$ cat src/rtl/poly_voice_allocator_pkg.sv
// -----------------------------------------------------------------------------
// poly_voice_allocator_pkg
// Shared definitions for the polyphonic voice allocator:
//   - clog2        : ceiling log2 used to size the mixer accumulator and indices
//   - SUM_W        : mixer accumulator width for the default configuration
//   - sat_to_width : clamps a wide signed value into a narrower signed range
// -----------------------------------------------------------------------------
package poly_voice_allocator_pkg;

    // Ceiling log2 with a fixed iteration bound so it elaborates as a constant.
    function automatic int clog2(input int n);
        int r;
        r = 0;
        for (int i = 0; i < 31; i++) begin
            if ((1 << i) < n) begin
                r = i + 1;
            end
        end
        return r;
    endfunction

    localparam int NUM_VOICES_DEF = 3;
    localparam int SAMPLE_W_DEF   = 18;
    localparam int SUM_W          = SAMPLE_W_DEF + clog2(NUM_VOICES_DEF);

    // Clamp v into the signed range of a w-bit number. Operates at 64 bits so
    // one helper serves every accumulator width; callers truncate the result.
    function automatic logic signed [63:0] sat_to_width(input logic signed [63:0] v,
                                                         input int unsigned      w);
        logic signed [63:0] hi;
        logic signed [63:0] lo;
        hi = (64'sd1 <<< (w - 1)) - 64'sd1;
        lo = -hi - 64'sd1;
        if (v > hi) begin
            return hi;
        end else if (v < lo) begin
            return lo;
        end else begin
            return v;
        end
    endfunction

endpackage

$ cat src/rtl/poly_voice_allocator_voice_slot.sv
// -----------------------------------------------------------------------------
// poly_voice_allocator_voice_slot
// State for one voice: beat-duration countdown, note register, one-cycle load
// pulse toward the external note player, and the mixer's per-voice ready flag.
// Ports:
//   clk, reset      : clock, asynchronous active-high reset
//   i_load          : this voice was chosen for the current request
//   i_note, i_dur   : note code / duration to capture on load
//   i_tick          : beat strobe already qualified by play_enable
//   i_win_open      : generate_next_sample, opens a mixer window
//   i_ready         : sample-ready pulse from this voice's note player
//   o_count         : remaining beats (0 = idle)
//   o_note          : registered note code
//   o_load          : one-cycle load pulse, same edge as the capture
//   o_flag          : sample for the current window has arrived
// -----------------------------------------------------------------------------
module poly_voice_allocator_voice_slot #(
    parameter int NOTE_W = 6,
    parameter int DUR_W  = 6
) (
    input  logic              clk,
    input  logic              reset,
    input  logic              i_load,
    input  logic [NOTE_W-1:0] i_note,
    input  logic [DUR_W-1:0]  i_dur,
    input  logic              i_tick,
    input  logic              i_win_open,
    input  logic              i_ready,
    output logic [DUR_W-1:0]  o_count,
    output logic [NOTE_W-1:0] o_note,
    output logic              o_load,
    output logic              o_flag
);

    logic [DUR_W-1:0]  r_count;
    logic [NOTE_W-1:0] r_note;
    logic              r_load;
    logic              r_flag;

    always_ff @(posedge clk or posedge reset) begin
        if (reset) begin
            r_count <= '0;
            r_note  <= '0;
            r_load  <= 1'b0;
            r_flag  <= 1'b0;
        end else begin
            r_load <= i_load;
            // A load overrides a coincident beat: the new note gets its full length.
            if (i_load) begin
                r_count <= i_dur;
                r_note  <= i_note;
            end else if (i_tick && (r_count != '0)) begin
                r_count <= r_count - 1'b1;
            end
            // Opening a new window beats a same-cycle ready pulse from the old one.
            if (i_win_open) begin
                r_flag <= 1'b0;
            end else if (i_ready) begin
                r_flag <= 1'b1;
            end
        end
    end

    assign o_count = r_count;
    assign o_note  = r_note;
    assign o_load  = r_load;
    assign o_flag  = r_flag;

endmodule

$ cat src/rtl/poly_voice_allocator.sv
// -----------------------------------------------------------------------------
// poly_voice_allocator
// Assigns incoming notes to NUM_VOICES external note players, counts each
// voice down in beats, steals (or drops) when all voices are busy, and mixes
// the returned voice samples into one scaled, saturated output sample.
// Ports:
//   clk, reset                      : clock, asynchronous active-high reset
//   play_enable                     : run; low freezes counters and ignores loads
//   load_new_note/note_to_load/duration : note request
//   beat                            : beat strobe
//   generate_next_sample            : codec request, opens a mixer window
//   voice_sample_in/voice_ready_in  : per-voice samples and ready pulses
//   voice_note/voice_load           : per-voice note and load pulse
//   voice_active/all_done           : combinational activity status
//   final_sample/sample_ready       : mixed output and its valid pulse
//   note_dropped/note_stolen        : allocation outcome pulses
// -----------------------------------------------------------------------------
module poly_voice_allocator
    import poly_voice_allocator_pkg::*;
#(
    parameter int NUM_VOICES = 3,
    parameter int NOTE_W     = 6,
    parameter int DUR_W      = 6,
    parameter int SAMPLE_W   = 18,
    parameter int MIX_SHIFT  = 0,
    parameter int STEAL_EN   = 1
) (
    input  logic                           clk,
    input  logic                           reset,
    input  logic                           play_enable,
    input  logic                           load_new_note,
    input  logic [NOTE_W-1:0]              note_to_load,
    input  logic [DUR_W-1:0]               duration,
    input  logic                           beat,
    input  logic                           generate_next_sample,
    input  logic [NUM_VOICES*SAMPLE_W-1:0] voice_sample_in,
    input  logic [NUM_VOICES-1:0]          voice_ready_in,
    output logic [NUM_VOICES*NOTE_W-1:0]   voice_note,
    output logic [NUM_VOICES-1:0]          voice_load,
    output logic [NUM_VOICES-1:0]          voice_active,
    output logic [SAMPLE_W-1:0]            final_sample,
    output logic                           sample_ready,
    output logic                           all_done,
    output logic                           note_dropped,
    output logic                           note_stolen
);

    localparam int ACC_W = SAMPLE_W + clog2(NUM_VOICES);
    localparam int IDX_W = clog2(NUM_VOICES);

    logic [DUR_W-1:0]        w_count [NUM_VOICES];
    logic signed [ACC_W-1:0] w_samp_ext [NUM_VOICES];
    logic [NUM_VOICES-1:0]   w_flag;
    logic [NUM_VOICES-1:0]   w_load_vec;
    logic [NUM_VOICES-1:0]   w_satisfied;
    logic                    w_request;
    logic                    w_found_idle;
    logic                    w_accept;
    logic                    w_steal;
    logic                    w_drop;
    logic                    w_window_done;
    logic [IDX_W-1:0]        w_idle_idx;
    logic [IDX_W-1:0]        w_min_idx;
    logic [IDX_W-1:0]        w_target;
    logic [DUR_W-1:0]        w_min_cnt;
    logic signed [ACC_W-1:0] w_sum;
    logic signed [ACC_W-1:0] w_shifted;
    logic signed [63:0]      w_wide;
    logic [SAMPLE_W-1:0]     w_mixed;

    logic                    r_pending;
    logic                    r_sample_ready;
    logic [SAMPLE_W-1:0]     r_final;
    logic                    r_stolen;
    logic                    r_dropped;

    // ---------------- allocation ----------------
    assign w_request = load_new_note & play_enable & (duration != '0);

    // Lowest idle voice, and the voice with the smallest count (strict '<'
    // keeps the lowest index on ties).
    always_comb begin
        w_found_idle = 1'b0;
        w_idle_idx   = '0;
        w_min_idx    = '0;
        w_min_cnt    = w_count[0];
        for (int i = 0; i < NUM_VOICES; i++) begin
            if (!w_found_idle && (w_count[i] == '0)) begin
                w_found_idle = 1'b1;
                w_idle_idx   = IDX_W'(i);
            end
            if (w_count[i] < w_min_cnt) begin
                w_min_cnt = w_count[i];
                w_min_idx = IDX_W'(i);
            end
        end
    end

    assign w_target = w_found_idle ? w_idle_idx : w_min_idx;
    assign w_steal  = w_request & ~w_found_idle & (STEAL_EN != 0);
    assign w_drop   = w_request & ~w_found_idle & (STEAL_EN == 0);
    assign w_accept = w_request & (w_found_idle | (STEAL_EN != 0));

    // ---------------- per-voice slots ----------------
    generate
        for (genvar gi = 0; gi < NUM_VOICES; gi++) begin : g_voice
            assign w_load_vec[gi] = w_accept && (w_target == IDX_W'(gi));

            poly_voice_allocator_voice_slot #(
                .NOTE_W (NOTE_W),
                .DUR_W  (DUR_W)
            ) u_slot (
                .clk        (clk),
                .reset      (reset),
                .i_load     (w_load_vec[gi]),
                .i_note     (note_to_load),
                .i_dur      (duration),
                .i_tick     (beat & play_enable),
                .i_win_open (generate_next_sample),
                .i_ready    (voice_ready_in[gi]),
                .o_count    (w_count[gi]),
                .o_note     (voice_note[gi*NOTE_W +: NOTE_W]),
                .o_load     (voice_load[gi]),
                .o_flag     (w_flag[gi])
            );

            assign voice_active[gi] = (w_count[gi] != '0);
            // Idle voices never send a sample, so they never hold up a window.
            assign w_satisfied[gi]  = w_flag[gi] | ~voice_active[gi];
            assign w_samp_ext[gi]   = voice_active[gi]
                ? {{(ACC_W-SAMPLE_W){voice_sample_in[gi*SAMPLE_W+SAMPLE_W-1]}},
                   voice_sample_in[gi*SAMPLE_W +: SAMPLE_W]}
                : '0;
        end
    endgenerate

    assign all_done = ~(|voice_active);

    // ---------------- mixer ----------------
    always_comb begin
        w_sum = '0;
        for (int i = 0; i < NUM_VOICES; i++) begin
            w_sum = w_sum + w_samp_ext[i];
        end
    end

    assign w_shifted     = w_sum >>> MIX_SHIFT;
    assign w_wide        = {{(64-ACC_W){w_shifted[ACC_W-1]}}, w_shifted};
    assign w_mixed       = SAMPLE_W'(sat_to_width(w_wide, SAMPLE_W));
    assign w_window_done = r_pending & (&w_satisfied);

    always_ff @(posedge clk or posedge reset) begin
        if (reset) begin
            r_pending      <= 1'b0;
            r_sample_ready <= 1'b0;
            r_final        <= '0;
            r_stolen       <= 1'b0;
            r_dropped      <= 1'b0;
        end else begin
            r_sample_ready <= w_window_done;
            if (w_window_done) begin
                r_final <= w_mixed;
            end
            // A fresh request re-arms the window even if the old one just closed.
            r_pending <= generate_next_sample | (r_pending & ~w_window_done);
            r_stolen  <= w_steal;
            r_dropped <= w_drop;
        end
    end

    assign final_sample = r_final;
    assign sample_ready = r_sample_ready;
    assign note_stolen  = r_stolen;
    assign note_dropped = r_dropped;

endmodule

$ cat config.mk
export PLATFORM = ihp-sg13g2
export DESIGN_NAME = poly_voice_allocator
export DESIGN_NICKNAME = d
export VERILOG_FILES = /design/src/rtl/poly_voice_allocator_pkg.sv /design/src/rtl/poly_voice_allocator_voice_slot.sv /design/src/rtl/poly_voice_allocator.sv
export SDC_FILE = /design/constraint.sdc
export NUM_CORES = 1
export LEC_CHECK = 0
export BUFFER_PORTS_ARGS = -buffer_cell sg13g2_buf_2
export CAP_MARGIN = 15
export CORE_ASPECT_RATIO = 0.75
export CORE_UTILIZATION = 50
export DETAILED_ROUTE_END_ITERATION = 6
export PLACE_DENSITY = 0.75
export REMOVE_ABC_BUFFERS = 1
export SYNTH_ARGS = -nofsm -noshare
export SYNTH_HDL_FRONTEND = slang
export SYNTH_HIERARCHICAL = 1
export SYNTH_SLANG_ARGS = --single-unit
$ cat constraint.sdc
create_clock -name clk -period 7.05 [get_ports clk]
set_input_delay 0.3525 -clock clk [delete_from_list [all_inputs] [get_ports clk]]
set_output_delay 0.3525 -clock clk [all_outputs]
set_load 0.03 [all_outputs]
==> results.yml, run 1 <==
pwr:
  p_leak_nw: 457
  ir_drop_mv: 3.99
  p_per_area_nw_per_um2: 228
sta:
  slew_headroom_pct: 78.5
  fmax_mhz: 294
  maxSlewViolCount: 0
  hold_violations: 0
  clock_skew_ns: 0.00998
  grt_setup_unrepaired: "no"
  setup_slack_ns: 3.65
  drv_fanout: 1
  setup_violations: 0
  fin_crit_sh_pct: 48.2
  max_slew.worst_pin.slew_ns: 0.539
  finalSetupTns_ns: 0
  min_period_ns: 3.40
routing:
  drc: 0
  vias: 4805
  wl_metal3_um: 9310
  wl_metal2_um: 10700
  first_iter_violations: 296
  wirelength_um: 20600
  dr_wl_metal4_um: 597
  avgRoutedWirePerCell_um: 27.2
  drt-pass1-iter-count: 4
  viasPerCell: 6.33
  ant_nets: 0
critical_path:
  cp_max_fo: 8
  cp_top_family: "compound AO/OA/AOI/OAI gates"
  worstPathArrival_ns: 3.54
  critPathLaunchType: "flop"
  cp_num_buf_inv: 3
  path_class: "flop to flop"
  cp.required_ns: 7.20
  cp-end-kind: "flop"
  cp_slowest_cell: "a221oi_1"
  crit_path_frequent_cell: "a221oi_1"
  critPathMaxStageDelay_ns: 0.49
  worstPathCellList: "buf_1, nor4_2, nand2_2, buf_1, a22oi_1, o21ai_1, o21ai_1, o21ai_1, a221oi_1, nand2b_2, a221oi_1, a221oi_1, a221oi_1, buf_1, a221oi_1"
floorplan:
  die_area_um2: 27800
  initial_core_util_pct: 52.2
  row_count: 29
  chipWidth_um: 187
  die_h_um: 149
  io-pin-count: 121
  taps: 0
  design.core.area_um2: 16600
clock_tree:
  clkTransAtPathRegs_ns: 0.03
  cts_tree: "built"
  clockBufferDepth: 2
  postCtsHoldBufs: 0
  cts.sinks: 63
  root_buffer: "buf_8"
  clk_latency_ns: 0.29
  numCtsBuffers: 17
  postCtsSetupBuffers: 0
  h-tree-depth: 4
  cts_resized: 0
synth:
  ys_types: 35
  ys_seq_area_share_pct: 35.7
  yosys_warnings: 6
  synth_cells: 612
  yosys_most_used_dff: "dfrbpq_1"
  yosys-top-cells-area: "dfrbpq_1 36%, o21ai_1 7.4%, xnor2_1 6.5%"
  synth_area_leader_cell: "dfrbpq_1"
  syn_avg_cell_area_um2: 14.1
  synth-seq-cells: 63
  yosys.area.top_type_share_pct: 35.7
  synth_area_um2: 8650
cells_and_area:
  fillCellCount: 838
  final_layout_size_suffix_gt1_share_pct: 19.4
  area_growth_pct: 20.4
  antennaDiodeCount: 0
  multi_input_area_um2: 4940
  nets: 835
  ff_latch_area_um2: 3090
placed_design:
  dp_hpwl_um: 16600
  pre_cts_slack_ns: 3.76
  port_buffers: 119
  gp_congestion: 0.543
grt:
  grt_pass1_vias: 4846
  antenna_found_initial: 0
  gr-total-overflow: 0
  grt_pass1_wl_um: 31600
  gr-usage-all-layers_pct: 9.90
  grt_max_degree: 17
status:
  status: "complete, but fails checks"
  violations: "max-fanout violations"
flow_run:
  maxCapViolations: 0
hold_path:
  min_path_type: "input pin to flop"
-- placed cells by master (no fill, tap or decap), drive strengths merged, types with 17 or more instances in the layout --
master	netlist	final
a221oi	26	26
o21ai	71	71
nand2	77	77
xor2	21	21
mux2	28	28
xnor2	39	39
a21oi	39	39
nor3	17	17
buf	29	175
dfrbpq	63	63
nor2	42	42
inv	49	50
or2	24	24
-- registers in the layout, indices dropped and copies added (netlist names) --
| register | cells |
|---|---|
| final_sample | 18 |
| sample_ready | 1 |
| note_stolen | 1 |
| g_voice.u_slot/o_note | 18 |
| g_voice.u_slot/o_load | 3 |
| g_voice.u_slot/o_count | 18 |
| r_pending | 1 |
| g_voice.u_slot/o_flag | 3 |
-- final cells by class --
type,count,area share (%)
Tie cell,1,0.0697
Inverter,49,2.56
Multi-Input combinational cell,470,47.4
Clock inverter,1,0.0523
Timing Repair Buffer,158,13.1
Clock buffer,17,7.20
Sequential cell,63,29.6
-- final timing paths --
check | startpoint | endpoint | slack (ns) | depth (start not counted)
setup reg to reg | g_voice[0].u_slot/o_count[4] | final_sample[7] | 3.65 | 15
max in group asynchronous | reset | g_voice[2].u_slot/o_note[2] | 6.22 | 4
setup / recovery | g_voice[0].u_slot/o_count[4] | final_sample[7] | 3.65 | 15
min in group asynchronous | reset | g_voice[2].u_slot/o_flag | 0.40 | 2
hold / removal | generate_next_sample | g_voice[2].u_slot/o_flag | 0.21 | 2
hold reg to reg | g_voice[2].u_slot/o_flag | g_voice[2].u_slot/o_flag | 0.30 | 2
-- power breakdown --
group	internal (mW)	switching, mW	total [mW]
Combinational	0.454	0.666	1.12
Sequential	0.709	0.0728	0.782
Clock	0.339	0.136	0.476
-- routing by layer --
metal,vias up,global-route usage (%),part of all wire (%)
Metal5,-,0,0.27
Metal4,5,0,2.9
Metal3,141,16.1,45
Metal2,2217,24.2,52
Metal1,2442,-,-
-- cells in the mapped netlist, types with 15 or more instances --
cell type / number
nor2_1: 42
or2_1: 22
a221oi_1: 26
nor3_1: 17
xor2_1: 21
mux2_1: 28
dfrbpq_1: 63
a21oi_1: 39
nor2b_1: 15
nand2_1: 74
inv_1: 49
o21ai_1: 71
xnor2_1: 39
-- stage by stage --
stage	instance area [µm²]	total power [mW]	hold slack [ns]	cells	util, %
floorplan	8300	1.57	0.277	583	-
global placement	9660	1.85	0.296	741	58.3
detailed placement	9660	1.89	0.296	741	58.3
CTS	10400	2.37	0.182	759	62.8
global route	10400	2.52	0.189	759	62.8
finish	10400	2.38	0.210	759	62.8
-- kinds of logic after synthesis --
group / count (synthesis) / share of synthesized area, %
compound gates: 151 / 17.8
xor+xnor: 60 / 10.1
buf+inv: 78 / 7.17
flops: 63 / 35.7
mux: 28 / 5.87
other cells: 1 / 0.0839
simple gates: 231 / 23.3
Note: power is estimated with default switching activity, not from simulation.
==> run 2: changes to the inputs <==
PLACE_DENSITY = 0.78   (was 0.75)
clock period = 2.75 ns   (was 7.05 ns; I/O delays follow)
==> results.yml, run 2 (synthesis results as in run 1) <==
sta:
  drv_fanout: 1
  setup_slack_ns: 0.132
  slew_headroom_pct: 83.8
  max_slew.worst_pin.slew_ns: 0.407
  fmax_mhz: 382
  setup_violations: 0
  min_period_ns: 2.62
  maxSlewViolCount: 0
  fin_crit_sh_pct: 95.2
  hold_violations: 0
  clock_skew_ns: 0.0263
routing:
  avgRoutedWirePerCell_um: 27.5
  drc: 0
  vias: 5208
  first_iter_violations: 475
  wirelength_um: 22500
  wl_metal2_um: 11200
  drt-pass1-iter-count: 5
  viasPerCell: 6.37
  ant_nets: 0
  wl_metal3_um: 9850
  dr_wl_metal4_um: 1390
critical_path:
  cp_top_family: "compound AO/OA/AOI/OAI gates"
  path_class: "flop to flop"
  reg2reg_to: "final_sample[0]"
  worstPathCellList: "or4_1, buf_4, buf_1, o21ai_1, xor2_1, xnor2_1, xnor2_1, nor4_2, and3_1, a221oi_1, a221oi_1, a221oi_1, buf_2, buf_1, a221oi_1"
  worstPathArrival_ns: 2.74
  cp-end-kind: "flop"
  critPathLaunchType: "flop"
  cp_max_fo: 5
  r2r_slack_ns: 0.13
  cp.required_ns: 2.87
  crit_path_frequent_cell: "a221oi_1"
  cp_slowest_cell: "or4_1"
  rr_startpoint: "g_voice[1].u_slot/o_count[2]"
  cp_num_buf_inv: 4
  critPathMaxStageDelay_ns: 0.25
  worst-path-stages: 15
  r2r_cells: 15
hold_path:
  hold_depth: 3
  hold_end: "g_voice[2].u_slot/o_flag"
  min_path_type: "input pin to flop"
  hp-start: "voice_ready_in[2]"
grt:
  grt_pass1_vias: 5078
  grt_util_metal2_pct: 25.7
  gr-total-overflow: 0
  grt_max_degree: 17
  grt_pass1_wl_um: 33700
  use_metal3_pct: 17.2
  gr-usage-all-layers_pct: 10.7
  global_route.usage.metal4_pct: 0.886
  antenna_found_initial: 0
  busiest_layer: "Metal2"
cells_and_area:
  fillCellCount: 845
  antennaDiodeCount: 0
  mostFrequentLayoutCell: "buf_2"
  final_layout_size_suffix_gt1_share_pct: 21.7
  area_growth_pct: 26.6
  layout_common_cells: "130 x buf_2, 80 x buf_1, 71 x o21ai_1"
  fin_area_um2: 10900
  stdcell_count: 817
  nets: 893
clock_tree:
  cts.sinks: 63
  cts_tree: "built"
  clockBufferDepth: 2
  clkTransAtPathRegs_ns: 0.03
  numCtsBuffers: 17
  clk_latency_ns: 0.30
  h-tree-depth: 4
  root_buffer: "buf_8"
placed_design:
  gp_congestion: 0.528
  postPlaceCellArea_um2: 9750
  pre_cts_slack_ns: -0.0393
  place_inst: 752
  dp_hpwl_um: 17600
  port_buffers: 119
pwr:
  pwr-share-comb_pct: 49.4
  p_seq_share_pct: 31.6
  p_per_area_nw_per_um2: 584
  internal_power_mw: 4.02
  netSwitchingPower_mw: 2.37
  clkPwrFrac_pct: 19.0
  swShare_pct: 37.1
  ir_drop_mv: 8.11
  p_leak_nw: 427
status:
  violations: "max-fanout violations"
  status: "complete, but fails checks"
floorplan:
  die_area_um2: 27800
  chipWidth_um: 187
  die_h_um: 149
  taps: 0
  design.core.area_um2: 16600
  initial_core_util_pct: 52.2
  io-pin-count: 121
  row_count: 29
flow_run:
  maxCapViolations: 0
[run 2: changes by cell type in the layout (fill, tap and decap cells not counted), moves of 5 or more]
cell	delta
dfrbpq_2	+6
buf_2	+11
dfrbpq_1	-6
buf_1	+41
buf_4	+5
[run 2: how the worst max path moves through the flow]
stage | start | to | slack, ns
3_5_place_dp | g_voice[1].u_slot/o_count[0] | final_sample[12] | -0.04
5_1_grt | g_voice[2].u_slot/o_count[2] | final_sample[2] | -0.04
4_1_cts | g_voice[2].u_slot/o_count[2] | final_sample[12] | 0.03
2_1_floorplan | g_voice[2].u_slot/o_count[1] | final_sample[0] | -0.31
3_3_place_gp | g_voice[2].u_slot/o_count[2] | final_sample[4] | 0.07
6_report | g_voice[1].u_slot/o_count[2] | final_sample[0] | 0.13
[run 2: area by class of cell]
| type | instances | area (µm²) | share of cell area [%] |
|---|---|---|---|
| clock buffers | 17 | 749 | 6.85 |
| clock inverters | 1 | 5.44 | 0.0497 |
| flip-flops and latches | 63 | 3100 | 28.3 |
| multi-input cells | 470 | 4970 | 45.4 |
| inverters | 49 | 267 | 2.44 |
| repair buffers | 216 | 1850 | 16.9 |
| tie cells | 1 | 7.26 | 0.0663 |
[run 2: worst register-to-register path, stage delays in order (launching register included)]
cell,delay [ns]
dfrbpq_1,0.21
or4_1,0.25
buf_4,0.11
buf_1,0.08
o21ai_1,0.16
xor2_1,0.16
xnor2_1,0.17
xnor2_1,0.17
nor4_2,0.19
and3_1,0.16
a221oi_1,0.10
a221oi_1,0.24
a221oi_1,0.14
buf_2,0.12
buf_1,0.08
a221oi_1,0.14
[run 2: what timing repair did]
action / in CTS / in global routing
setup endpoints to repair: 18 / 53
pin swaps: 4 / 36
endpoints found under the hold margin: 3 / 0
gates cloned: 0 / 0
gates resized for setup: 3 / 21
hold buffers: 1 / 0
setup buffers: 5 / 42
[run 2: power by group through the flow]
stage,Sequential (mW),Combinational (mW),Clock (mW)
finish,2.02,3.16,1.21
global route,2.05,3.43,1.26
CTS,2.01,2.93,1.22
detailed placement,2.01,2.88,0
global placement,1.99,2.77,0
floorplan,2.27,1.76,0
[run 2: routing by layer]
metal / part of all wire, % / vias to the layer above
Metal1: - / 2557
Metal2: 50 / 2395
Metal3: 44 / 249
Metal4: 6.2 / 7
Metal5: 0.10 / -
[run 2: per-stage QoR]
stage	setup TNS [ns]	utilization [%]	hold slack, ns	total power, mW
after floorplan	-5.20	-	0.193	4.03
after global placement	0	58.8	0.289	4.76
after detailed placement	-0.415	58.8	0.291	4.89
after CTS	0	63.7	0.0000941	6.15
after global routing	-0.265	66.0	0.00264	6.74
final	0	66.0	0.0166	6.39
